This design was run with modified .lib files in place of the original ASAP7 PDK's. Gate delays, capacitances and power were changed (see the excerpt below), so these are not the results of the original ASAP7. The PDK's .lef, .gds and wire RC files are unchanged.

File: src/rtl/imem_loader_pkg.sv
// Shared types and constants for the instruction-memory loader.
package imem_loader_pkg;

  // Loader sequencing states.
  typedef enum logic [2:0] {
    LEN_LO = 3'd0,
    LEN_HI = 3'd1,
    DATA   = 3'd2,
    CSUM   = 3'd3,
    DONE   = 3'd4,
    ERROR  = 3'd5
  } state_e;

  // Stream bytes that make up one 32-bit instruction word.
  localparam int BYTES_PER_WORD = 4;

  // Length header bytes preceding the data (little-endian word count).
  localparam int HDR_BYTES = 2;

endpackage

File: src/rtl/byte_word_packer.sv
// 8-to-32 little-endian packer: the first byte of each word lands in [7:0].
// word_valid_o pulses for one cycle, the cycle after the 4th byte of a word.
module byte_word_packer
  import imem_loader_pkg::*;
(
  input  logic        clk,
  input  logic        n_rst,
  input  logic        clr_i,
  input  logic        byte_valid_i,
  input  logic [7:0]  byte_i,
  output logic        last_byte_o,
  output logic [31:0] word_o,
  output logic        word_valid_o
);

  localparam int CNT_W = $clog2(BYTES_PER_WORD);

  logic [CNT_W-1:0] cnt_q;
  logic [31:0]      buf_q;
  logic [31:0]      buf_d;
  logic [31:0]      word_q;
  logic             valid_q;

  // New bytes enter at the top so that after four shifts byte 0 sits at [7:0].
  assign buf_d       = {byte_i, buf_q[31:8]};
  assign last_byte_o = byte_valid_i && (cnt_q == CNT_W'(BYTES_PER_WORD - 1));

  // Shift register, byte counter and the registered word/strobe pair.
  always_ff @(posedge clk or negedge n_rst) begin
    if (!n_rst) begin
      cnt_q   <= '0;
      buf_q   <= '0;
      word_q  <= '0;
      valid_q <= 1'b0;
    end else begin
      valid_q <= last_byte_o;
      if (clr_i) begin
        cnt_q <= '0;
        buf_q <= '0;
      end else if (byte_valid_i) begin
        cnt_q <= cnt_q + CNT_W'(1);
        buf_q <= buf_d;
        if (last_byte_o) begin
          word_q <= buf_d;
        end
      end
    end
  end

  assign word_o       = word_q;
  assign word_valid_o = valid_q;

endmodule

File: src/rtl/imem_loader.sv
// Instruction-memory loader: parses a length-prefixed byte stream, writes
// the packed words from address 0 upward, verifies an XOR checksum and
// releases the core from reset only once the program is loaded and good.
module imem_loader
  import imem_loader_pkg::*;
#(
  parameter int NUM_INSTR = 32,
  parameter int ADDR_W    = 32
) (
  input  logic              clk,
  input  logic              n_rst,
  input  logic              in_valid,
  input  logic [7:0]        in_data,
  output logic              in_ready,
  input  logic              load_req,
  output logic              imem_we,
  output logic [ADDR_W-1:0] imem_addr,
  output logic [31:0]       imem_wdata,
  output logic              core_n_rst,
  output logic              done,
  output logic              error
);

  localparam int IDX_W = $clog2(NUM_INSTR + 1);
  localparam int LEN_W = HDR_BYTES * 8;

  state_e           state_q;
  logic [7:0]       len_lo_q;
  logic [IDX_W-1:0] n_q;
  logic [IDX_W-1:0] word_idx_q;
  logic [7:0]       csum_q;
  logic             core_n_rst_q;
  logic             done_q;
  logic             error_q;

  logic             xfer;
  logic [LEN_W-1:0] len_full;
  logic             restart;
  logic             pk_valid;
  logic             pk_last;
  logic [31:0]      pk_word;
  logic             pk_word_valid;

  assign in_ready = (state_q != DONE) && (state_q != ERROR);
  assign xfer     = in_valid && in_ready;
  assign len_full = {in_data, len_lo_q};
  assign restart  = load_req && ((state_q == DONE) || (state_q == ERROR));
  assign pk_valid = xfer && (state_q == DATA);

  byte_word_packer u_packer (
    .clk          (clk),
    .n_rst        (n_rst),
    .clr_i        (restart),
    .byte_valid_i (pk_valid),
    .byte_i       (in_data),
    .last_byte_o  (pk_last),
    .word_o       (pk_word),
    .word_valid_o (pk_word_valid)
  );

  // Sequencing FSM with the word index, running checksum and status flags.
  always_ff @(posedge clk or negedge n_rst) begin
    if (!n_rst) begin
      state_q      <= LEN_LO;
      len_lo_q     <= '0;
      n_q          <= '0;
      word_idx_q   <= '0;
      csum_q       <= '0;
      core_n_rst_q <= 1'b0;
      done_q       <= 1'b0;
      error_q      <= 1'b0;
    end else begin
      // The index advances at the end of the write cycle, so the address
      // seen with the strobe is always that of the word being written.
      if (pk_word_valid) begin
        word_idx_q <= word_idx_q + IDX_W'(1);
      end

      unique case (state_q)
        LEN_LO: begin
          if (xfer) begin
            len_lo_q <= in_data;
            state_q  <= LEN_HI;
          end
        end

        LEN_HI: begin
          if (xfer) begin
            n_q <= len_full[IDX_W-1:0];
            if (len_full > LEN_W'(NUM_INSTR)) begin
              state_q <= ERROR;
              error_q <= 1'b1;
            end else if (len_full == '0) begin
              state_q <= CSUM;
            end else begin
              state_q <= DATA;
            end
          end
        end

        DATA: begin
          if (xfer) begin
            csum_q <= csum_q ^ in_data;
            // Previous word's increment has long since landed, so word_idx_q
            // is the index of the word this byte completes.
            if (pk_last && (word_idx_q == n_q - IDX_W'(1))) begin
              state_q <= CSUM;
            end
          end
        end

        CSUM: begin
          if (xfer) begin
            if (in_data == csum_q) begin
              state_q      <= DONE;
              done_q       <= 1'b1;
              core_n_rst_q <= 1'b1;
            end else begin
              state_q <= ERROR;
              error_q <= 1'b1;
            end
          end
        end

        DONE, ERROR: begin
          if (load_req) begin
            state_q      <= LEN_LO;
            len_lo_q     <= '0;
            n_q          <= '0;
            word_idx_q   <= '0;
            csum_q       <= '0;
            core_n_rst_q <= 1'b0;
            done_q       <= 1'b0;
            error_q      <= 1'b0;
          end
        end

        default: begin
          state_q <= LEN_LO;
        end
      endcase
    end
  end

  assign imem_we    = pk_word_valid;
  assign imem_wdata = pk_word;
  assign imem_addr  = ADDR_W'({word_idx_q, 2'b00});
  assign core_n_rst = core_n_rst_q;
  assign done       = done_q;
  assign error      = error_q;

endmodule
File: config.mk
export PLATFORM = asap7
export DESIGN_NAME = imem_loader
export DESIGN_NICKNAME = d
export VERILOG_FILES = /design/src/rtl/imem_loader_pkg.sv /design/src/rtl/byte_word_packer.sv /design/src/rtl/imem_loader.sv
export SDC_FILE = /design/constraint.sdc
export NUM_CORES = 1
export LEC_CHECK = 0
export BC_NLDM_LIB_FILES = /design/modified/asap7sc7p5t_AO_RVT_FF_nldm_211120.lib /design/modified/asap7sc7p5t_INVBUF_RVT_FF_nldm_220122.lib /design/modified/asap7sc7p5t_OA_RVT_FF_nldm_211120.lib /design/modified/asap7sc7p5t_SIMPLE_RVT_FF_nldm_211120.lib /design/modified/asap7sc7p5t_SEQ_RVT_FF_nldm_220123.lib
export BUFFER_PORTS_ARGS = -buffer_cell BUFx4_ASAP7_75t_R
export CAP_MARGIN = 30
export CORE_MARGIN = 1
export CORE_UTILIZATION = 55
export CORNER = BC
export DETAILED_ROUTE_END_ITERATION = 8
export GPL_TIMING_DRIVEN = 1
export PLACE_DENSITY = 0.82
export SKIP_LAST_GASP = 1
export SYNTH_ARGS = -nofsm -noshare
export SYNTH_HDL_FRONTEND = slang
export SYNTH_HIERARCHICAL = 1
export SYNTH_MINIMUM_KEEP_SIZE = 0
export SYNTH_SLANG_ARGS = --single-unit
File: constraint.sdc
# times in ps, capacitances in fF
create_clock -name clk -period 342 [get_ports clk]
set_input_delay 17.1 -clock clk [delete_from_list [all_inputs] [get_ports clk]]
set_output_delay 17.1 -clock clk [all_outputs]
set_load 2 [all_outputs]
File: asap7_excerpts/config.mk
# Excerpt of asap7/config.mk
# A value set with ?= is a default, which the design's own settings replace.
export DONT_USE_CELLS          = *x1p*_ASAP7* *xp*_ASAP7*
export DONT_USE_CELLS          += SDF* ICG*
export MIN_ROUTING_LAYER       ?= M2
export MIN_CLK_ROUTING_LAYER   ?= M4
export MAX_ROUTING_LAYER       ?= M7
File: asap7_excerpts/tech.lef
# Excerpt of asap7/lef/asap7_tech_1x_201209.lef
LAYER M2
  TYPE ROUTING ;
  DIRECTION HORIZONTAL ;
  WIDTH 0.018 ;
  PITCH 0.045 0.036 ;
END M2
LAYER M3
  TYPE ROUTING ;
  DIRECTION VERTICAL ;
  PITCH 0.036 ;
  WIDTH 0.018 ;
END M3
LAYER M4
  TYPE ROUTING ;
  DIRECTION HORIZONTAL ;
  PITCH 0.048 ;
  WIDTH 0.024 ;
END M4
LAYER M5
  TYPE ROUTING ;
  DIRECTION VERTICAL ;
  PITCH 0.048 ;
  WIDTH 0.024 ;
END M5
LAYER M6
  TYPE ROUTING ;
  DIRECTION HORIZONTAL ;
  PITCH 0.064 ;
  WIDTH 0.032 ;
END M6
LAYER M7
  TYPE ROUTING ;
  DIRECTION VERTICAL ;
  PITCH 0.064 ;
  WIDTH 0.032 ;
  TYPE ROUTING ;
  DIRECTION VERTICAL ;
END M7
# Excerpt of asap7/lef/asap7sc7p5t_28_R_1x_220121a.lef
SITE asap7sc7p5t
  CLASS CORE ;
  SIZE 0.054 BY 0.270 ;
END asap7sc7p5t
File: asap7_excerpts/setRC.tcl
# Excerpt of asap7/setRC.tcl
# kohm/um and fF/um, for estimates until the routed wires are extracted.
set_layer_rc -layer M2 -resistance 4.62311E-02 -capacitance 1.84542E-01
set_layer_rc -layer M3 -resistance 3.63251E-02 -capacitance 1.53955E-01
set_layer_rc -layer M4 -resistance 2.03083E-02 -capacitance 1.89434E-01
set_layer_rc -layer M5 -resistance 1.93005E-02 -capacitance 1.71593E-01
set_layer_rc -layer M6 -resistance 1.18619E-02 -capacitance 1.76146E-01
set_layer_rc -layer M7 -resistance 1.25311E-02 -capacitance 1.47030E-01
set_wire_rc -signal -resistance 3.23151E-02 -capacitance 1.73323E-01
set_wire_rc -clock -resistance 5.13971E-02 -capacitance 1.44549E-01
File: asap7_excerpts/modified/cells.lib
/* modified .lib: these are not the original PDK's values */
/* Excerpt of the modified library that the flow read. It holds, for a selection of cell families,
   the type with the most instances after synthesis (run 1). Some cells of the worst setup path
   after layout (run 1) are included. Some of that path's arcs have their delay table, with only the
   index points near the path's slews and loads. The other tables are samples, cut to their first
   index points. All files have the units and conditions of the first. Other cells, attributes and
   tables are omitted. */
/* /design/modified/asap7sc7p5t_AO_RVT_FF_nldm_211120.lib (modified) */
library (asap7sc7p5t_AO_RVT_FF_nldm_211120) {
  delay_model : table_lookup;
  capacitive_load_unit (1,ff);
  leakage_power_unit : "1pW";
  time_unit : "1ps";
  voltage_unit : "1V";
  nom_voltage : 0.77;
  lu_table_template (delay_template_7x7_x1) {
    variable_1 : input_net_transition;
    variable_2 : total_output_net_capacitance;
  }
  cell (AO21x1_ASAP7_75t_R) {
    area : 0.08748;
    leakage_power () {
      value : 127.123;
    }
    pin (Y) {
      direction : output;
      function : "(A1 * A2) + (B)";
      timing () {
        related_pin : "A1";
        timing_sense : positive_unate;
        timing_type : combinational;
        cell_rise (delay_template_7x7_x1) {
          index_1 ("5, 10, 20");
          index_2 ("0.72, 1.44, 2.88");
          values ( \
            "7.87552, 9.32838, 11.9307", \
            "8.43629, 9.89152, 12.4904", \
            "9.36474, 10.8466, 13.4731" \
          );
        }
      }
    }
    pin (A1) {
      direction : input;
      capacitance : 0.471206;
      rise_capacitance : 0.471206;
      fall_capacitance : 0.464814;
    }
    pin (A2) {
      direction : input;
      capacitance : 0.481971;
      rise_capacitance : 0.481971;
      fall_capacitance : 0.481841;
    }
    pin (B) {
      direction : input;
      capacitance : 0.482192;
      rise_capacitance : 0.476382;
      fall_capacitance : 0.482192;
    }
  }
}
/* /design/modified/asap7sc7p5t_INVBUF_RVT_FF_nldm_220122.lib (modified) */
library (asap7sc7p5t_INVBUF_RVT_FF_nldm_211120) {
  lu_table_template (delay_template_7x7_x1) {
    variable_1 : input_net_transition;
    variable_2 : total_output_net_capacitance;
  }
  power_lut_template (power_template_7x7_x1) {
    variable_1 : input_transition_time;
    variable_2 : total_output_net_capacitance;
  }
  cell (BUFx2_ASAP7_75t_R) {
    area : 0.0729;
    leakage_power () {
      value : 83.4995;
    }
    pin (Y) {
      direction : output;
      function : "A";
      timing () {
        related_pin : "A";
        timing_sense : positive_unate;
        timing_type : combinational;
        cell_rise (delay_template_7x7_x1) {
          index_1 ("5, 10");
          index_2 ("1.44, 2.88");
          values ( \
            "8.85477, 10.4506", \
            "9.91875, 11.5105" \
          );
        }
      }
      internal_power () {
        related_pin : "A";
        rise_power (power_template_7x7_x1) {
          index_1 ("5, 10, 20");
          index_2 ("1.44, 2.88, 5.76");
          values ( \
            "0.207282, 0.216742, 0.226782", \
            "0.201078, 0.209315, 0.218873", \
            "0.19581, 0.201565, 0.206684" \
          );
        }
      }
    }
    pin (A) {
      direction : input;
      capacitance : 0.507797;
      rise_capacitance : 0.507797;
      fall_capacitance : 0.507501;
    }
  }
  cell (INVx1_ASAP7_75t_R) {
    area : 0.04374;
    leakage_power () {
      value : 59.0353;
    }
    pin (Y) {
      direction : output;
      function : "!A";
      timing () {
        related_pin : "A";
        timing_sense : negative_unate;
        timing_type : combinational;
        cell_rise (delay_template_7x7_x1) {
          index_1 ("40, 80, 160");
          index_2 ("2.88, 5.76");
          values ( \
            "16.2949, 23.2625", \
            "21.9344, 31.3145", \
            "29.6846, 42.4837" \
          );
        }
      }
    }
    pin (A) {
      direction : input;
      capacitance : 0.533298;
      rise_capacitance : 0.533269;
      fall_capacitance : 0.533298;
    }
  }
}
/* /design/modified/asap7sc7p5t_OA_RVT_FF_nldm_211120.lib (modified) */
library (asap7sc7p5t_OA_RVT_FF_nldm_211120) {
  lu_table_template (delay_template_7x7_x1) {
    variable_1 : input_net_transition;
    variable_2 : total_output_net_capacitance;
  }
  power_lut_template (power_template_7x7_x1) {
    variable_1 : input_transition_time;
    variable_2 : total_output_net_capacitance;
  }
  cell (OA21x2_ASAP7_75t_R) {
    area : 0.10206;
    leakage_power () {
      value : 132.6;
    }
    pin (Y) {
      direction : output;
      function : "(A1 * B) + (A2 * B)";
      timing () {
        related_pin : "A2";
        timing_sense : positive_unate;
        timing_type : combinational;
        cell_rise (delay_template_7x7_x1) {
          index_1 ("40, 80");
          index_2 ("1.44, 2.88");
          values ( \
            "17.7474, 19.7483", \
            "21.5515, 23.5854" \
          );
        }
      }
      internal_power () {
        related_pin : "B";
        when : "(!A1 * A2)";
        rise_power (power_template_7x7_x1) {
          index_1 ("5, 10");
          index_2 ("1.44, 2.88, 5.76");
          values ( \
            "0.254265, 0.266032, 0.279144", \
            "0.247356, 0.258342, 0.272151" \
          );
        }
      }
    }
    pin (A1) {
      direction : input;
      capacitance : 0.537971;
      rise_capacitance : 0.530804;
      fall_capacitance : 0.537971;
    }
    pin (A2) {
      direction : input;
      capacitance : 0.564186;
      rise_capacitance : 0.564186;
      fall_capacitance : 0.564126;
    }
    pin (B) {
      direction : input;
      capacitance : 0.553599;
      rise_capacitance : 0.553599;
      fall_capacitance : 0.547449;
    }
  }
}
/* /design/modified/asap7sc7p5t_SIMPLE_RVT_FF_nldm_211120.lib (modified) */
library (asap7sc7p5t_SIMPLE_RVT_FF_nldm_250407) {
  lu_table_template (delay_template_7x7) {
    variable_1 : input_net_transition;
    variable_2 : total_output_net_capacitance;
  }
  cell (AND4x1_ASAP7_75t_R) {
    area : 0.10206;
    cell_leakage_power : 52.9386;
    leakage_power () {
      value : 52.9386;
    }
    pin (Y) {
      direction : output;
      function : "(A * B * C * D)";
    }
    pin (A) {
      direction : input;
      capacitance : 0.499768;
      rise_capacitance : 0.498855;
      fall_capacitance : 0.499768;
    }
    pin (B) {
      direction : input;
      capacitance : 0.466533;
      rise_capacitance : 0.466533;
      fall_capacitance : 0.45852;
    }
    pin (C) {
      direction : input;
      capacitance : 0.465204;
      rise_capacitance : 0.465204;
      fall_capacitance : 0.45648;
    }
    pin (D) {
      direction : input;
      capacitance : 0.478843;
      rise_capacitance : 0.478843;
      fall_capacitance : 0.469564;
    }
  }
  cell (AND4x2_ASAP7_75t_R) {
    area : 0.11664;
    pin (Y) {
      direction : output;
      function : "(A * B * C * D)";
      timing () {
        related_pin : "C";
        timing_sense : positive_unate;
        timing_type : combinational;
        cell_rise (delay_template_7x7) {
          index_1 ("40, 80");
          index_2 ("23.04, 46.08, 92.16");
          values ( \
            "56.2132, 82.9716, 135.929", \
            "60.1832, 87.0409, 140" \
          );
        }
      }
    }
    pin (A) {
      direction : input;
      capacitance : 0.499204;
      rise_capacitance : 0.498384;
      fall_capacitance : 0.499204;
    }
    pin (B) {
      direction : input;
      capacitance : 0.466368;
      rise_capacitance : 0.466368;
      fall_capacitance : 0.458064;
    }
    pin (C) {
      direction : input;
      capacitance : 0.464639;
      rise_capacitance : 0.464639;
      fall_capacitance : 0.456066;
    }
    pin (D) {
      direction : input;
      capacitance : 0.478114;
      rise_capacitance : 0.478114;
      fall_capacitance : 0.468822;
    }
  }
  cell (NAND2x1_ASAP7_75t_R) {
    area : 0.08748;
    cell_leakage_power : 61.3392;
    leakage_power () {
      value : 61.3392;
    }
    pin (Y) {
      direction : output;
      function : "(!A) + (!B)";
      timing () {
        related_pin : "A";
        timing_sense : negative_unate;
        timing_type : combinational;
        cell_rise (delay_template_7x7) {
          index_1 ("5, 10, 20");
          index_2 ("0.72, 1.44");
          values ( \
            "4.26522, 5.36646", \
            "5.16669, 6.27451", \
            "6.76187, 8.08" \
          );
        }
      }
    }
    pin (A) {
      direction : input;
      capacitance : 0.949502;
      rise_capacitance : 0.949502;
      fall_capacitance : 0.919873;
    }
    pin (B) {
      direction : input;
      capacitance : 0.950884;
      rise_capacitance : 0.949467;
      fall_capacitance : 0.950884;
    }
  }
  cell (NOR2x1_ASAP7_75t_R) {
    area : 0.08748;
    cell_leakage_power : 38.5332;
    leakage_power () {
      value : 38.5332;
    }
    pin (Y) {
      direction : output;
      function : "(!A * !B)";
      timing () {
        related_pin : "A";
        timing_sense : negative_unate;
        timing_type : combinational;
        cell_rise (delay_template_7x7) {
          index_1 ("5, 10, 20");
          index_2 ("0.72, 1.44, 2.88");
          values ( \
            "5.90341, 7.54702, 10.7617", \
            "6.96379, 8.65986, 11.8906", \
            "8.3299, 10.3521, 13.942" \
          );
        }
      }
    }
    pin (A) {
      direction : input;
      capacitance : 0.860658;
      rise_capacitance : 0.831673;
      fall_capacitance : 0.860658;
    }
    pin (B) {
      direction : input;
      capacitance : 0.87231;
      rise_capacitance : 0.87231;
      fall_capacitance : 0.870762;
    }
  }
  cell (OR3x1_ASAP7_75t_R) {
    area : 0.08748;
    pin (Y) {
      direction : output;
      function : "(A) + (B) + (C)";
      timing () {
        related_pin : "A";
        timing_sense : positive_unate;
        timing_type : combinational;
        cell_rise (delay_template_7x7) {
          index_1 ("20, 40, 80");
          index_2 ("5.76, 11.52");
          values ( \
            "19.7198, 30.7603", \
            "21.4975, 32.5691", \
            "23.5625, 34.6549" \
          );
        }
      }
    }
    pin (A) {
      direction : input;
      capacitance : 0.53603;
      rise_capacitance : 0.53603;
      fall_capacitance : 0.535023;
    }
    pin (B) {
      direction : input;
      capacitance : 0.502813;
      rise_capacitance : 0.493197;
      fall_capacitance : 0.502813;
    }
    pin (C) {
      direction : input;
      capacitance : 0.52994;
      rise_capacitance : 0.519194;
      fall_capacitance : 0.52994;
    }
  }
  cell (OR5x1_ASAP7_75t_R) {
    area : 0.11664;
    cell_leakage_power : 79.8624;
    leakage_power () {
      value : 79.8624;
    }
    pin (Y) {
      direction : output;
      function : "(A) + (B) + (C) + (D) + (E)";
    }
    pin (A) {
      direction : input;
      capacitance : 0.465219;
      rise_capacitance : 0.465219;
      fall_capacitance : 0.463658;
    }
    pin (B) {
      direction : input;
      capacitance : 0.428432;
      rise_capacitance : 0.419089;
      fall_capacitance : 0.428432;
    }
    pin (C) {
      direction : input;
      capacitance : 0.426789;
      rise_capacitance : 0.416992;
      fall_capacitance : 0.426789;
    }
    pin (D) {
      direction : input;
      capacitance : 0.427122;
      rise_capacitance : 0.416564;
      fall_capacitance : 0.427122;
    }
    pin (E) {
      direction : input;
      capacitance : 0.460552;
      rise_capacitance : 0.449322;
      fall_capacitance : 0.460552;
    }
  }
  cell (TIEHIx1_ASAP7_75t_R) {
    area : 0.04374;
    cell_leakage_power : 1.35781;
    leakage_power () {
      value : 1.35781;
    }
    pin (H) {
      direction : output;
      function : "1";
    }
  }
  cell (XNOR2x2_ASAP7_75t_R) {
    area : 0.16038;
    cell_leakage_power : 177.52;
    leakage_power () {
      value : 177.52;
    }
    pin (Y) {
      direction : output;
      function : "(A * B) + (!A * !B)";
      timing () {
        related_pin : "A";
        timing_sense : non_unate;
        timing_type : combinational;
        cell_rise (delay_template_7x7) {
          index_1 ("5, 10");
          index_2 ("1.44, 2.88, 5.76");
          values ( \
            "17.4177, 19.3223, 22.7417", \
            "18.3882, 20.2973, 23.7134" \
          );
        }
      }
    }
    pin (A) {
      direction : input;
      capacitance : 0.822502;
      rise_capacitance : 0.817631;
      fall_capacitance : 0.822502;
    }
    pin (B) {
      direction : input;
      capacitance : 0.770898;
      rise_capacitance : 0.770898;
      fall_capacitance : 0.697845;
    }
  }
}
/* /design/modified/asap7sc7p5t_SEQ_RVT_FF_nldm_220123.lib (modified) */
library (asap7sc7p5t_SEQ_RVT_FF_nldm_220123) {
  lu_table_template (delay_template_7x7) {
    variable_1 : input_net_transition;
    variable_2 : total_output_net_capacitance;
  }
  power_lut_template (passive_power_template_7x1) {
    variable_1 : input_transition_time;
  }
  cell (DFFASRHQNx1_ASAP7_75t_R) {
    area : 0.37908;
    leakage_power () {
      value : 265.033;
    }
    pin (QN) {
      direction : output;
      function : "IQN";
      timing () {
        related_pin : "CLK";
        timing_sense : non_unate;
        timing_type : rising_edge;
        cell_fall (delay_template_7x7) {
          index_1 ("5, 10, 20");
          index_2 ("11.52, 23.04, 46.08");
          values ( \
            "57.5406, 79.7267, 122.602", \
            "58.7681, 80.9352, 123.795", \
            "61.01, 83.1728, 126.006" \
          );
        }
      }
    }
    pin (CLK) {
      direction : input;
      capacitance : 0.483026;
      rise_capacitance : 0.483026;
      fall_capacitance : 0.48284;
      internal_power () {
        when : "(!D * !RESETN * !SETN * !QN)";
        rise_power (passive_power_template_7x1) {
          index_1 ("5, 10, 20");
          values ( \
            "0.357915, 0.352736, 0.34772" \
          );
        }
      }
    }
    pin (D) {
      direction : input;
      capacitance : 0.598492;
      rise_capacitance : 0.598492;
      fall_capacitance : 0.595691;
    }
    pin (RESETN) {
      direction : input;
      capacitance : 0.770793;
      rise_capacitance : 0.770793;
      fall_capacitance : 0.768291;
    }
    pin (SETN) {
      direction : input;
      capacitance : 1.11788;
      rise_capacitance : 1.11563;
      fall_capacitance : 1.11788;
    }
    ff (IQN,IQNN) {
      clear : "!SETN";
      clocked_on : "CLK";
      next_state : "!D";
      preset : "!RESETN";
    }
  }
}
(results with the modified .lib)
# Yosys cells after proc, flatten, opt, wreduce, memory -nomap -nowiden
# Cells that the tools add are included.
# word_totals
ff_bits	100
output_inout_bits	69
mem_bits_ro	0
ram_bits	0
n_memories	0
elab_cells	93
latch_bits	0
# op_classes
n_addsub	3
div	0
eq_ne	19
n_reduce_logical	23
n_mul	0
order_cmp	1
bitwise_logic	2
n_shift	0
mux	34
# ops
cell	count
32-bit two-way mux	2
8-bit one-hot mux with 2 select lines	2
6-bit two-way mux	5
8-bit two-way mux	3
3-bit two-way mux	7
16-bit by 6-bit greater-than comparator with 1-bit output (second input constant)	1
16-bit zero test	1
2-bit != test (second input constant)	8
3-bit one-hot mux with 5 select lines	1
6-bit one-hot mux with 2 select lines	1
3-bit AND reduction	4
6-bit AND reduction	2
2-bit nonzero test	5
1-bit two-way mux	9
8-bit equality test	1
8-bit bitwise XOR	1
6-bit by 1-bit adder with 6-bit output (second input constant)	1
3-bit by 2-bit equality test with 1-bit output (second input constant)	2
3-bit equality test (second input constant)	2
6-bit equality test	1
1-bit logical AND	6
3-bit != test (second input constant)	2
6-bit by 1-bit subtractor with 6-bit output (second input constant)	1
2-bit two-way mux	2
12 further kinds	12

# Depth between registers and ports, before layout
# Gate-level depths: netlist (run 1).
# logic_depth
word_depth	9
mapped_depth	12

# Cells and area by module
# Netlist (run 1), hierarchy kept.
# by_module_without_submodules
mod	area_per_inst_um2	instances	cells_each
byte_word_packer	41.918	1	287
imem_loader	31.945	1	232

# Worst setup path before layout (run 1)
# No wires, ideal clock.
# synth_path
path_kind	reg-to-reg
startpoint	register state_q[0]
endpoint	register state_q[0]
period_less_slack_ps	177.6
path_stages_with_launch	13
required_ps	330.4
arrival_time_ps	166.1
n_path_buf	5
slack_ps	164.4
path_cell_list	DFFASRHQNx1 > BUFx3 > INVx1 > OR4x1 > BUFx3 > BUFx4f > INVx1 > BUFx6f > AND3x1 > BUFx2 > AND3x1 > AO31x2 > AO31x2
# synth_between
elab_chain_len	8
elab_cells_between_ends	22
cone_classes	eq/ne (13); mux (1); reduce/logical (8)
# synth_rtl
element	line	text
start: declaration	imem_loader.sv:27	state_e state_q;
start signal: assignment	imem_loader.sv:64	state_q <= LEN_LO;
start signal: assignment	imem_loader.sv:83	state_q <= LEN_HI;
start signal: assignment	imem_loader.sv:91	state_q <= ERROR;
3-bit != test	imem_loader.sv:44	assign in_ready = (state_q != DONE) && (state_q != ERROR);
1-bit logical AND	imem_loader.sv:44	
1-bit logical AND	imem_loader.sv:45	assign xfer = in_valid && in_ready;
1-bit logical AND *	imem_loader.sv:48	assign pk_valid = xfer && (state_q == DATA);
named net pk_valid	imem_loader.sv:39	logic pk_valid;
1-bit logical AND *	byte_word_packer.sv:26	assign last_byte_o = byte_valid_i && (cnt_q == CNT_W'(BYTES_PER_WORD - 1));
named net pk_last	imem_loader.sv:40	logic pk_last;
1-bit logical AND *	imem_loader.sv:106	if (pk_last && (word_idx_q == n_q - IDX_W'(1))) begin
2-bit by 1-bit != test with 1-bit output (no source line) *	-	
6-bit AND reduction (no source line) *	-	
# The timed path passes the listed nets; every way through them passes the cells marked *.
# A chain may end at the register's enable or synchronous reset.

# Worst setup path in the final report (run 1)
# layout_path
startpoint	register state_q[1]
endpoint	register u_packer.word_q[18] (netlist: u_packer/word_o[18])
# layout_between
elab_cells_between_ends	13
cone_classes	eq/ne (5); bitwise (1); reduce/logical (7)
# layout_rtl
element	line	text
3-bit equality test	imem_loader.sv:47	assign restart = load_req && ((state_q == DONE) || (state_q == ERROR));
1-bit logical OR *	imem_loader.sv:47	
1-bit logical AND *	imem_loader.sv:47	
named net restart	imem_loader.sv:38	logic restart;
1-bit inverter (no source line) *	-	
3-bit AND reduction (no source line) *	-	
end signal: assignment	byte_word_packer.sv:44	word_q <= buf_d;
end: declaration	byte_word_packer.sv:21	logic [31:0] word_q;
# Marks and branches as above.

# The excerpt's cells in the synthesized netlist (run 1)
# synth_cells_by_type
cell_type	count	total_area_um2
DFFASRHQNx1	92	34.875
INVx1	83	3.630
BUFx2	74	5.395
OA21x2	46	4.695
NAND2x1	38	3.324
OR5x1	32	3.732
AO21x1	15	1.312
AND4x1	11	1.123
OR3x1	11	0.962
XNOR2x2	7	1.123
NOR2x1	3	0.262
AND4x2	2	0.233
TIEHIx1	2	0.087
other types (24)	103	13.107
total	519	73.862

# Slew, load and delay along the final worst setup path (run 1)
# Loads are pin plus wire capacitance. Wire resistance can move a delay away from a plain table lookup.
# layout_path_start
path_kind	reg-to-reg
launch_clk_at_ps	31.6
# layout_path_arcs
cell_type	arc	edge_in_out	wire_delay_in_ps	input_slew_ps	output_load_fF	cell_delay_ps
DFFASRHQNx1	CLK -> QN	rise -> fall	0.0	13.8	11.68	59.1
INVx1	A -> Y	fall -> rise	0.5	57.2	3.01	19.0
OR3x1	A -> Y	rise -> rise	0.1	23.9	8.04	23.6
INVx2	A -> Y	rise -> fall	1.3	38.8	25.41	25.2
INVx2	A -> Y	fall -> rise	13.7	71.2	13.85	31.3
AND4x2	C -> Y	rise -> rise	1.8	44.4	23.17	54.4
OA21x2	A2 -> Y	rise -> rise	6.5	72.9	0.75	19.9
# layout_path_end
arrival_time_ps	288.1
required_ps	362.8
slack_ps	74.7

(results with the modified .lib)
==> impl_metrics.json, run 1 <==
{
  "syn-cell-area_sq_um": 73.9,
  "vias_per_cell": 6.83,
  "slowest_delay_ps": 59,
  "fmax_mhz": 3740,
  "fin_crit_sh": 0.782,
  "place.gp.congestion": 0.540,
  "start_util": 0.564,
  "worstSetupEndpointType": "register",
  "status": "finished with violations",
  "switching_power_w": 0.000320,
  "die_area_sq_um": 185,
  "rsz0062_at_grt": "false",
  "cap_violations": 0,
  "worstReg2RegStart": "state_q[1]",
  "h-tree-depth": 3,
  "path_clk_slew_ps": 16,
  "critPathLaunch": "state_q[1]",
  "ys_seq_area_frac": 0.472,
  "hold_viol": 3,
  "crit_chain": "INVx1 > OR3x1 > INVx2 > INVx2 > AND4x2 > OA21x2",
  "antenna_left": 0,
  "synth.avg_cell_area_sq_um": 0.142,
  "yosysUniqueCellTypes": 37,
  "slew-limit-headroom": 0.524,
  "netlist.area_leader.share": 0.472,
  "vias": 4873,
  "wl_m3_microns": 614,
  "rr_endpoint": "u_packer/word_o[18]",
  "port_buffers": 54,
  "setup_slack_ps": 74.7,
  "rrSetupSlack_ps": 75,
  "drv_slew": 0,
  "period_minus_slack_ps": 267,
  "yosysWarningCount": 33,
  "critPathKind": "reg -> reg",
  "drt-pass1-iter-count": 4,
  "p_sw_frac": 0.371,
  "die_width_microns": 13.6,
  "ctsResizeCount": 0,
  "final-setup-viol-count": 0,
  "yosysTopAreaCell": "DFFASRHQNx1",
  "p_leak_nw": 48.2,
  "grt_max_degree": 93,
  "ys.flop_type": "DFFASRHQNx1",
  "n_fill_cell": 689,
  "tns_ps": 0,
  "fp.coreArea_sq_um": 131,
  "hold_ws_ps": -2.40,
  "clk_latency_ps": 32,
  "cp-endpoint": "u_packer/word_o[18]",
  "ctsLongestPathBuffers": 2,
  "pwr-share-comb": 0.320,
  "wl_m4_microns": 158,
  "drc": 0,
  "floorplan.rows": 42,
  "p_seq_frac": 0.429,
  "cp_max_fo": 40,
  "setup.worst_path.start_class": "register",
  "seq_area_sq_um": 34.9,
  "clockRootBuffer": "BUFx4",
  "multi_input_area_sq_um": 28.1,
  "power.internal_w": 0.000541,
  "cp_top_family": "simple AND/OR/NAND/NOR gates",
  "finalClockSkew_ps": 2.43,
  "dp_worst_setup_slack_ps": 88.1,
  "first_iter_violations": 142,
  "cp_num_buf_inv": 3,
  "min_path_type": "in -> async",
  "cts_tree": "built",
  "worst_r2r_path_depth": 6,
  "layout.nets": 636,
  "worst_path_most_repeated_cell": "INVx2",
  "required_ps": 363,
  "cpMaxStageDelayCell": "DFFASRHQNx1",
  "path_depth": 6,
  "overflow": 0,
  "io_pins": 81,
  "wl_mm": 1.26,
  "grt_pass1_vias": 4489,
  "diodes": 0,
  "post-cts-setup-buffer-count": 0,
  "clock-sinks": 92,
  "clock_power_share": 0.251,
  "chipHeight_microns": 13.6,
  "ir_worst_vdd_uv": 5080,
  "p_per_area_nw_per_um2": 10500,
  "async_reset_ff_frac": 1.00,
  "netlist_top_cells_area": "DFFASRHQNx1 (47%), BUFx2 (7.3%), OA21x2 (6.4%), OR5x1 (5.1%), INVx1 (4.9%)",
  "violations": "negative hold slack",
  "dp_hpwl_microns": 868,
  "grt_usage": 0.0867,
  "synthCells": 519,
  "area_delta_synth_final_pct": 11.3,
  "synth-seq-cells": 92,
  "critPathArrivalTime_ps": 288,
  "wl_m2_microns": 449,
  "wire_per_inst_microns": 1.76,
  "tightest_slew_ps": 152,
  "drive_above_1_share": 0.285,
  "grt_first_pass_wirelength_mm": 2.10,
  "numCtsBuffers": 9
}
metal layers:
metal,GRT usage,up-vias,part of all wire
M6,0,0,0
M1,-,1794,-
M4,0.0319,45,0.13
M5,0.0211,0,0.026
M3,0.168,378,0.49
M2,0.207,2656,0.36
M7,0,-,0
kinds of logic after synthesis:
family	share of synthesized area
buf+inv	0.145
simple gates	0.174
compound gates	0.167
flops	0.472
xor+xnor	0.0403
other cells	0.00178
worst register-to-register path, stage delays in order, from the launching register on:
cell	delay (ps)
DFFASRHQNx1	59
INVx1	19
OR3x1	24
INVx2	26
INVx2	45
AND4x2	56
OA21x2	26
worst min path at each step:
| stage | startpoint | endpoint | cells past startpoint |
|---|---|---|---|
| 2_1_floorplan | n_rst | csum_q[0] | 0 |
| 3_3_place_gp | error | error | 1 |
| 3_5_place_dp | error | error | 1 |
| 4_1_cts | load_req | state_q[2] | 3 |
| 5_1_grt | load_req | state_q[2] | 3 |
| 6_report | n_rst | u_packer/word_o[28] | 1 |
power groups by stage:
stage                     registers [W]  clock network (W)  logic [W]
final                          0.000369           0.000216   0.000276
after detailed placement       0.000376                  0   0.000271
after CTS                      0.000369           0.000217   0.000274
after global routing           0.000374           0.000228   0.000291
after floorplan                0.000357                  0   0.000263
after global placement         0.000374                  0   0.000266
metrics by stage:
step	power, W	std cells	hold slack [ps]	area [sq um]	util
after detailed placement	0.000647	689	28.9	80.1	0.611
after floorplan	0.000619	634	3.58	78.9	-
after global routing	0.000893	713	1.71	82.2	0.628
after global placement	0.000640	689	29.3	80.1	0.611
after CTS	0.000859	713	1.89	82.2	0.628
final	0.000861	713	-2.40	82.2	0.628
what timing repair did:
action                                 CTS  global route
hold buffers                             8             0
endpoints found under the hold margin    8             0
setup endpoints to repair                0             0
synth_stat cells (2+ instances only):
library cell and instances:
AO21x1 15, AND3x1 10, DFFASRHQNx1 92, XOR2x1 6, BUFx6f 4, BUFx3 3
AND2x2 6, OA21x2 46, OR4x1 4, INVx2 2, XOR2x2 5, OR5x1 32
AND4x1 11, OA211x2 25, AND5x1 4, AO221x1 2, NAND2x1 38, OAI21x1 7
BUFx12f 2, NOR2x1 3, OR3x1 11, TIEHIx1 2, AND5x2 2, OR2x2 2
AOI21x1 2, OAI22x1 9, BUFx2 74, XNOR2x2 7, AO31x2 2, INVx1 83
AND4x2 2
state kept, by name, summed over array words and instances (netlist names):
signal and count:
done 1, csum_q 8, state_q 3, n_q 6
u_packer/cnt_q 2, error 1, word_idx_q 6, len_lo_q 8
u_packer/buf_q 24, u_packer/word_o 32, u_packer/word_valid_o 1
cell type report:
cell class	instances	share of cell area
Multi-Input combinational cell	254	0.342
Clock inverter	3	0.00355
Tap cell	84	0.0298
Sequential cell	92	0.424
Tie cell	118	0.0628
Clock buffer	13	0.0158
Inverter	86	0.0466
Timing Repair Buffer	63	0.0752
cells in the final DEF, fill, tap and decap left out, types with 2 or more instances in the layout:
cell type    instances
OR2x2                2
DFFASRHQNx1         92
NAND2x1             38
OA21x2              46
AND5x1               4
BUFx2               10
AO31x2               2
OAI22x1              9
AND3x1              10
XOR2x1               6
TIEHIx1             92
AND5x2               2
AOI21x1              2
AND4x1              11
XNOR2x2              7
BUFx4               63
OAI21x1              7
AO21x1              15
AND2x2               6
OR5x1               32
INVx2                2
OA211x2             25
INVx1               83
OR3x1               11
XOR2x2               5
NOR2x1               3
BUFx4f               2
AO221x1              2
TIELOx1             26
OR4x1                4
AND4x2               2
Note: power is estimated with default switching activity, not from simulation.
==> inputs of run 2 (changes only) <==
Settings changed: ABC_AREA set to 1.
Clock period 342 ps to 260 ps, I/O delays scaled along.
(results with the modified .lib)
==> impl_metrics.json, run 2 <==
{
  "final-setup-viol-count": 0,
  "floorplan.rows": 44,
  "h-tree-depth": 3,
  "synth-seq-cells": 92,
  "critPathArrivalTime_ps": 220,
  "rsz0062_at_grt": "false",
  "finalPower_w": 0.00132,
  "n_fill_cell": 721,
  "yosysWarningCount": 33,
  "cts_tree": "built",
  "seq_area_sq_um": 34.9,
  "hold_viol": 0,
  "first_iter_violations": 106,
  "place_area_sq_um": 87.9,
  "diodes": 0,
  "ys_seq_area_frac": 0.437,
  "critPathKind": "reg -> reg",
  "path_clk_slew_ps": 14,
  "p_per_area_nw_per_um2": 14500,
  "fin_crit_sh": 0.766,
  "hold_buffers": 19,
  "yosysUniqueCellTypes": 35,
  "wl_m2_microns": 465,
  "syn-cell-area_sq_um": 79.8,
  "slew-limit-headroom": 0.483,
  "die_area_sq_um": 197,
  "min_path_type": "in -> reg",
  "power.internal_w": 0.000728,
  "drc": 0,
  "period_minus_slack_ps": 199,
  "start_util": 0.560,
  "netlist.area_leader.share": 0.437,
  "tightest_slew_ps": 165,
  "numCtsBuffers": 9,
  "wire_per_inst_microns": 1.72,
  "ir_worst_vdd_uv": 5240,
  "final_common_cell": "INVx1",
  "drv_slew": 0,
  "ys.flop_type": "DFFASRHQNx1",
  "ctsLongestPathBuffers": 2,
  "clock_power_share": 0.222,
  "drive_above_1_share": 0.193,
  "post-cts-setup-buffer-count": 0,
  "largest_register_ffs": 32,
  "wl_m4_microns": 140,
  "cap_violations": 0,
  "grt_pass1_vias": 4813,
  "clk_latency_ps": 33,
  "fmax_mhz": 5020,
  "ctsResizeCount": 0,
  "place.gp.congestion": 0.551,
  "vias": 5042,
  "layout.nets": 722,
  "required_ps": 281,
  "netlist_top_cells_area": "DFFASRHQNx1 (44%), NAND2x1 (10%), NAND3x1 (8.4%), OAI21x1 (7.2%), INVx1 (5.3%)",
  "p_leak_nw": 50.1,
  "wl_m3_microns": 728,
  "cp_max_fo": 31,
  "synthCells": 566,
  "pwr-share-comb": 0.413,
  "chipHeight_microns": 14.0,
  "dp_hpwl_mm": 1.00,
  "setup.worst_path.start_class": "register",
  "tns_ps": 0,
  "synth.avg_cell_area_sq_um": 0.141,
  "p_seq_frac": 0.365,
  "overflow": 0,
  "final_cell_mix": "INVx1 (97), NAND2x1 (95), DFFASRHQNx1 (92), TIEHIx1 (92), BUFx4 (63)",
  "yosysMostFrequentCell": "INVx1",
  "p_sw_frac": 0.448,
  "worstSetupEndpointType": "register",
  "clockRootBuffer": "BUFx4",
  "multi_input_area_sq_um": 34.2,
  "async_reset_ff_frac": 1.00,
  "port_buffers": 54,
  "status": "finished clean",
  "vias_per_cell": 6.28,
  "grt_first_pass_wirelength_mm": 2.27,
  "yosys-top-cells-count": "INVx1 (97), NAND2x1 (95), DFFASRHQNx1 (92), OAI21x1 (49), BUFx2 (43)",
  "antenna_left": 0,
  "die_width_microns": 14.0,
  "clock-sinks": 92,
  "yosysTopAreaCell": "DFFASRHQNx1",
  "wl_mm": 1.38,
  "switching_power_w": 0.000591,
  "io_pins": 81,
  "grt_usage": 0.0894,
  "grt_max_degree": 93,
  "finalClockSkew_ps": 2.84,
  "top_layer": "M5",
  "drt-pass1-iter-count": 3,
  "area_delta_synth_final_pct": 14.3,
  "final_cell_area_sq_um": 91.2,
  "fp.coreArea_sq_um": 142
}
run 2: changes by cell type in the layout (fill, tap and decap cells not counted), moves of 9 or more:
cell | before | now
NAND3x1 | 0 | 42
BUFx2 | 10 | 20
NAND2x1 | 38 | 95
OA21x2 | 46 | 2
AND4x1 | 11 | 0
OR5x1 | 32 | 4
OAI21x1 | 7 | 49
OR3x1 | 11 | 0
NOR2x1 | 3 | 21
AO21x2 | 0 | 9
OA211x2 | 25 | 0
INVx1 | 83 | 97
run 2: worst paths after layout:
kind                                   start             endpoint  slack [ps]  cells past startpoint
setup / recovery                  state_q[1]  u_packer/word_o[19]          61                      6
min in group asynchronous              n_rst   u_packer/word_o[7]           3                      3
hold reg to reg            u_packer/buf_q[8]    u_packer/buf_q[8]          28                      1
setup reg to reg                  state_q[1]  u_packer/word_o[19]          61                      6
max in group asynchronous              n_rst  u_packer/word_o[28]         207                      3
hold / removal                    in_data[2]   u_packer/buf_q[26]           1                      4
run 2: cell type report:
cell class,instances,share of cell area
clock inverters,5,0.00751
well taps,88,0.0281
flip-flops and latches,92,0.382
tie cells,118,0.0566
clock buffers,11,0.0126
multi-input cells,303,0.375
repair buffers,76,0.0809
inverters,110,0.0564
run 2: critical path: stages (launching register included):
cell         delay, ps
DFFASRHQNx1         52
NOR2x1              21
AND2x4              27
NAND2x2             24
BUFx3               30
OAI21x1              9
NAND2x1              6
run 2: power groups by stage:
stage               combinational, W  sequential, W  clock, W
floorplan                   0.000504       0.000484         0
global placement            0.000521       0.000489         0
detailed placement          0.000534       0.000490         0
CTS                         0.000542       0.000481  0.000296
global route                0.000571       0.000484  0.000309
finish                      0.000545       0.000481  0.000292
run 2: metrics by stage:
step           cells  utilization  hold slack (ps)  setup WS, ps
6_report         803        0.640             1.22          61.0
5_1_grt          803        0.640            0.211          55.6
4_1_cts          802        0.640            0.166          65.7
3_5_place_dp     767        0.617             26.7          68.5
3_3_place_gp     766        0.615             26.5          70.6
2_1_floorplan    681            -           -0.523           116
run 2: routing by layer:
layer  vias to the layer above  track usage
M6                           0            0
M1                        1905            -
M3                         324        0.188
M2                        2751        0.191
M5                           0       0.0304
M4                          62       0.0275
M7                           -            0
run 2: cells by family after synthesis:
group           count (synthesis)  synth area share
simple gates                  192             0.261
buf+inv                       168             0.132
compound gates                100             0.146
flops                          92             0.437
xor+xnor                       11            0.0223
other cells                     3           0.00165
==> inputs of run 3 (changes only) <==
Settings changed: ABC_AREA 1 to 0, CORE_UTILIZATION 55 to 53, PLACE_DENSITY 0.82 to 0.83.
Clock period 260 ps to 180 ps, I/O delays scaled along.
(results with the modified .lib)
==> impl_metrics.json, run 3 (same netlist as run 1, synthesis figures left out) <==
{
  "drv_slew": 0,
  "chipHeight_microns": 13.8,
  "status": "finished with violations",
  "overflow": 0,
  "wire_per_inst_microns": 1.80,
  "final-setup-viol-count": 0,
  "largest_register_ffs": 32,
  "worstSetupEndpointType": "register",
  "n_fill_cell": 691,
  "fin_crit_sh": 0.891,
  "layout.nets": 658,
  "rrSetupSlack_ps": 20,
  "grt_usage": 0.0864,
  "seq_area_sq_um": 34.9,
  "setup.worst_path.start_class": "register",
  "start_util": 0.540,
  "ctsLongestPathBuffers": 2,
  "drive_above_1_share": 0.309,
  "critPathArrivalTime_ps": 182,
  "die_width_microns": 13.8,
  "first_iter_violations": 156,
  "path_clk_slew_ps": 15,
  "vias": 4990,
  "grt_max_degree": 93,
  "die_area_sq_um": 191,
  "drc": 0,
  "worst_r2r_path_depth": 6,
  "antenna_left": 0,
  "slew-limit-headroom": 0.396,
  "final_cell_mix": "DFFASRHQNx1 (92), TIEHIx1 (92), INVx1 (83)",
  "period_minus_slack_ps": 160,
  "clockRootBuffer": "BUFx4",
  "worst_path_most_repeated_cell": "INVx1",
  "cap_violations": 0,
  "fmax_mhz": 6230,
  "grt_first_pass_wirelength_mm": 2.21,
  "multi_input_area_sq_um": 28.1,
  "h-tree-depth": 3,
  "p_leak_nw": 50.1,
  "critPathKind": "reg -> reg",
  "place.gp.congestion": 0.556,
  "port_buffers": 54,
  "numCtsBuffers": 9,
  "min_path_type": "in -> async",
  "hold_viol": 2,
  "setup_slack_ps": 19.6,
  "clock-sinks": 92,
  "grt_pass1_vias": 4741,
  "wl_mm": 1.32,
  "finalPower_w": 0.00168,
  "ctsResizeCount": 0,
  "dp_worst_setup_slack_ps": 23.4,
  "hold_ws_ps": -2.74,
  "tightest_slew_ps": 193,
  "cts_tree": "built",
  "vias_per_cell": 6.77,
  "dp_hpwl_microns": 917,
  "slowest_delay_ps": 36,
  "area_delta_synth_final_pct": 14.3,
  "fp.coreArea_sq_um": 137,
  "tns_ps": 0,
  "drt-pass1-iter-count": 4,
  "io_pins": 81,
  "required_ps": 201,
  "cp_max_fo": 21,
  "floorplan.rows": 43,
  "cpMaxStageDelayCell": "AND4x2",
  "ir_worst_vdd_uv": 9820,
  "finalClockSkew_ps": 2.33,
  "diodes": 0,
  "rsz0062_at_grt": "false",
  "p_per_area_nw_per_um2": 19900,
  "clk_latency_ps": 32,
  "crit_chain": "INVx1 > OR4x1 > INVx1 > AND4x2 > BUFx6f > OA21x2",
  "violations": "negative hold slack"
}
-- run 3: what timing repair did --
action | CTS | global route
setup buffers | 0 | 0
hold buffers | 19 | 1
setup endpoints to repair | 0 | 0
hold endpoints to repair | 52 | 1
-- run 3: report_power, final --
part	internal [W]	switching, W
sequential	0.000611	0.0000683
combinational	0.000277	0.000300
clock	0.000162	0.000261
-- run 3: cell type report --
type / instances / area share
multi-input cells: 254 / 0.333
inverters: 86 / 0.0454
flip-flops and latches: 92 / 0.413
tie cells: 118 / 0.0612
clock buffers: 12 / 0.0145
well taps: 86 / 0.0297
clock inverters: 4 / 0.00777
repair buffers: 85 / 0.0947
-- run 3: layer usage --
metal	wire, microns	track usage	vias up
M3	660	0.175	364
M6	0	0	0
M1	-	-	1837
M5	39	0.0250	0
M7	0	0	-
M4	147	0.0227	47
M2	476	0.202	2742
-- run 3: final timing paths --
kind                                            to  startpoint
worst min-delay path                 word_idx_q[2]       n_rst
worst min register to register               error       error
min in group clk                        state_q[2]    load_req
max in group asynchronous                csum_q[7]       n_rst
worst max-delay path            u_packer/word_o[2]  state_q[2]
worst max register to register  u_packer/word_o[2]  state_q[2]
-- run 3: per-stage QoR --
stage	instance area [sq um]	util	cells
CTS	84.3	0.617	736
global placement	81.1	0.593	701
detailed placement	81.1	0.593	701
finish	84.4	0.617	737
floorplan	78.9	-	634
global route	84.4	0.617	737
-- run 3: critical path, delay by kind of cell (launching register included) --
| kind | cells | cell delay [ps] |
|---|---|---|
| AND/OR/NAND/NOR | 2 | 58 |
| buffers and inverters | 3 | 38 |
| AO/OA/AOI/OAI | 1 | 14 |
| flip-flops | 1 | 34 |
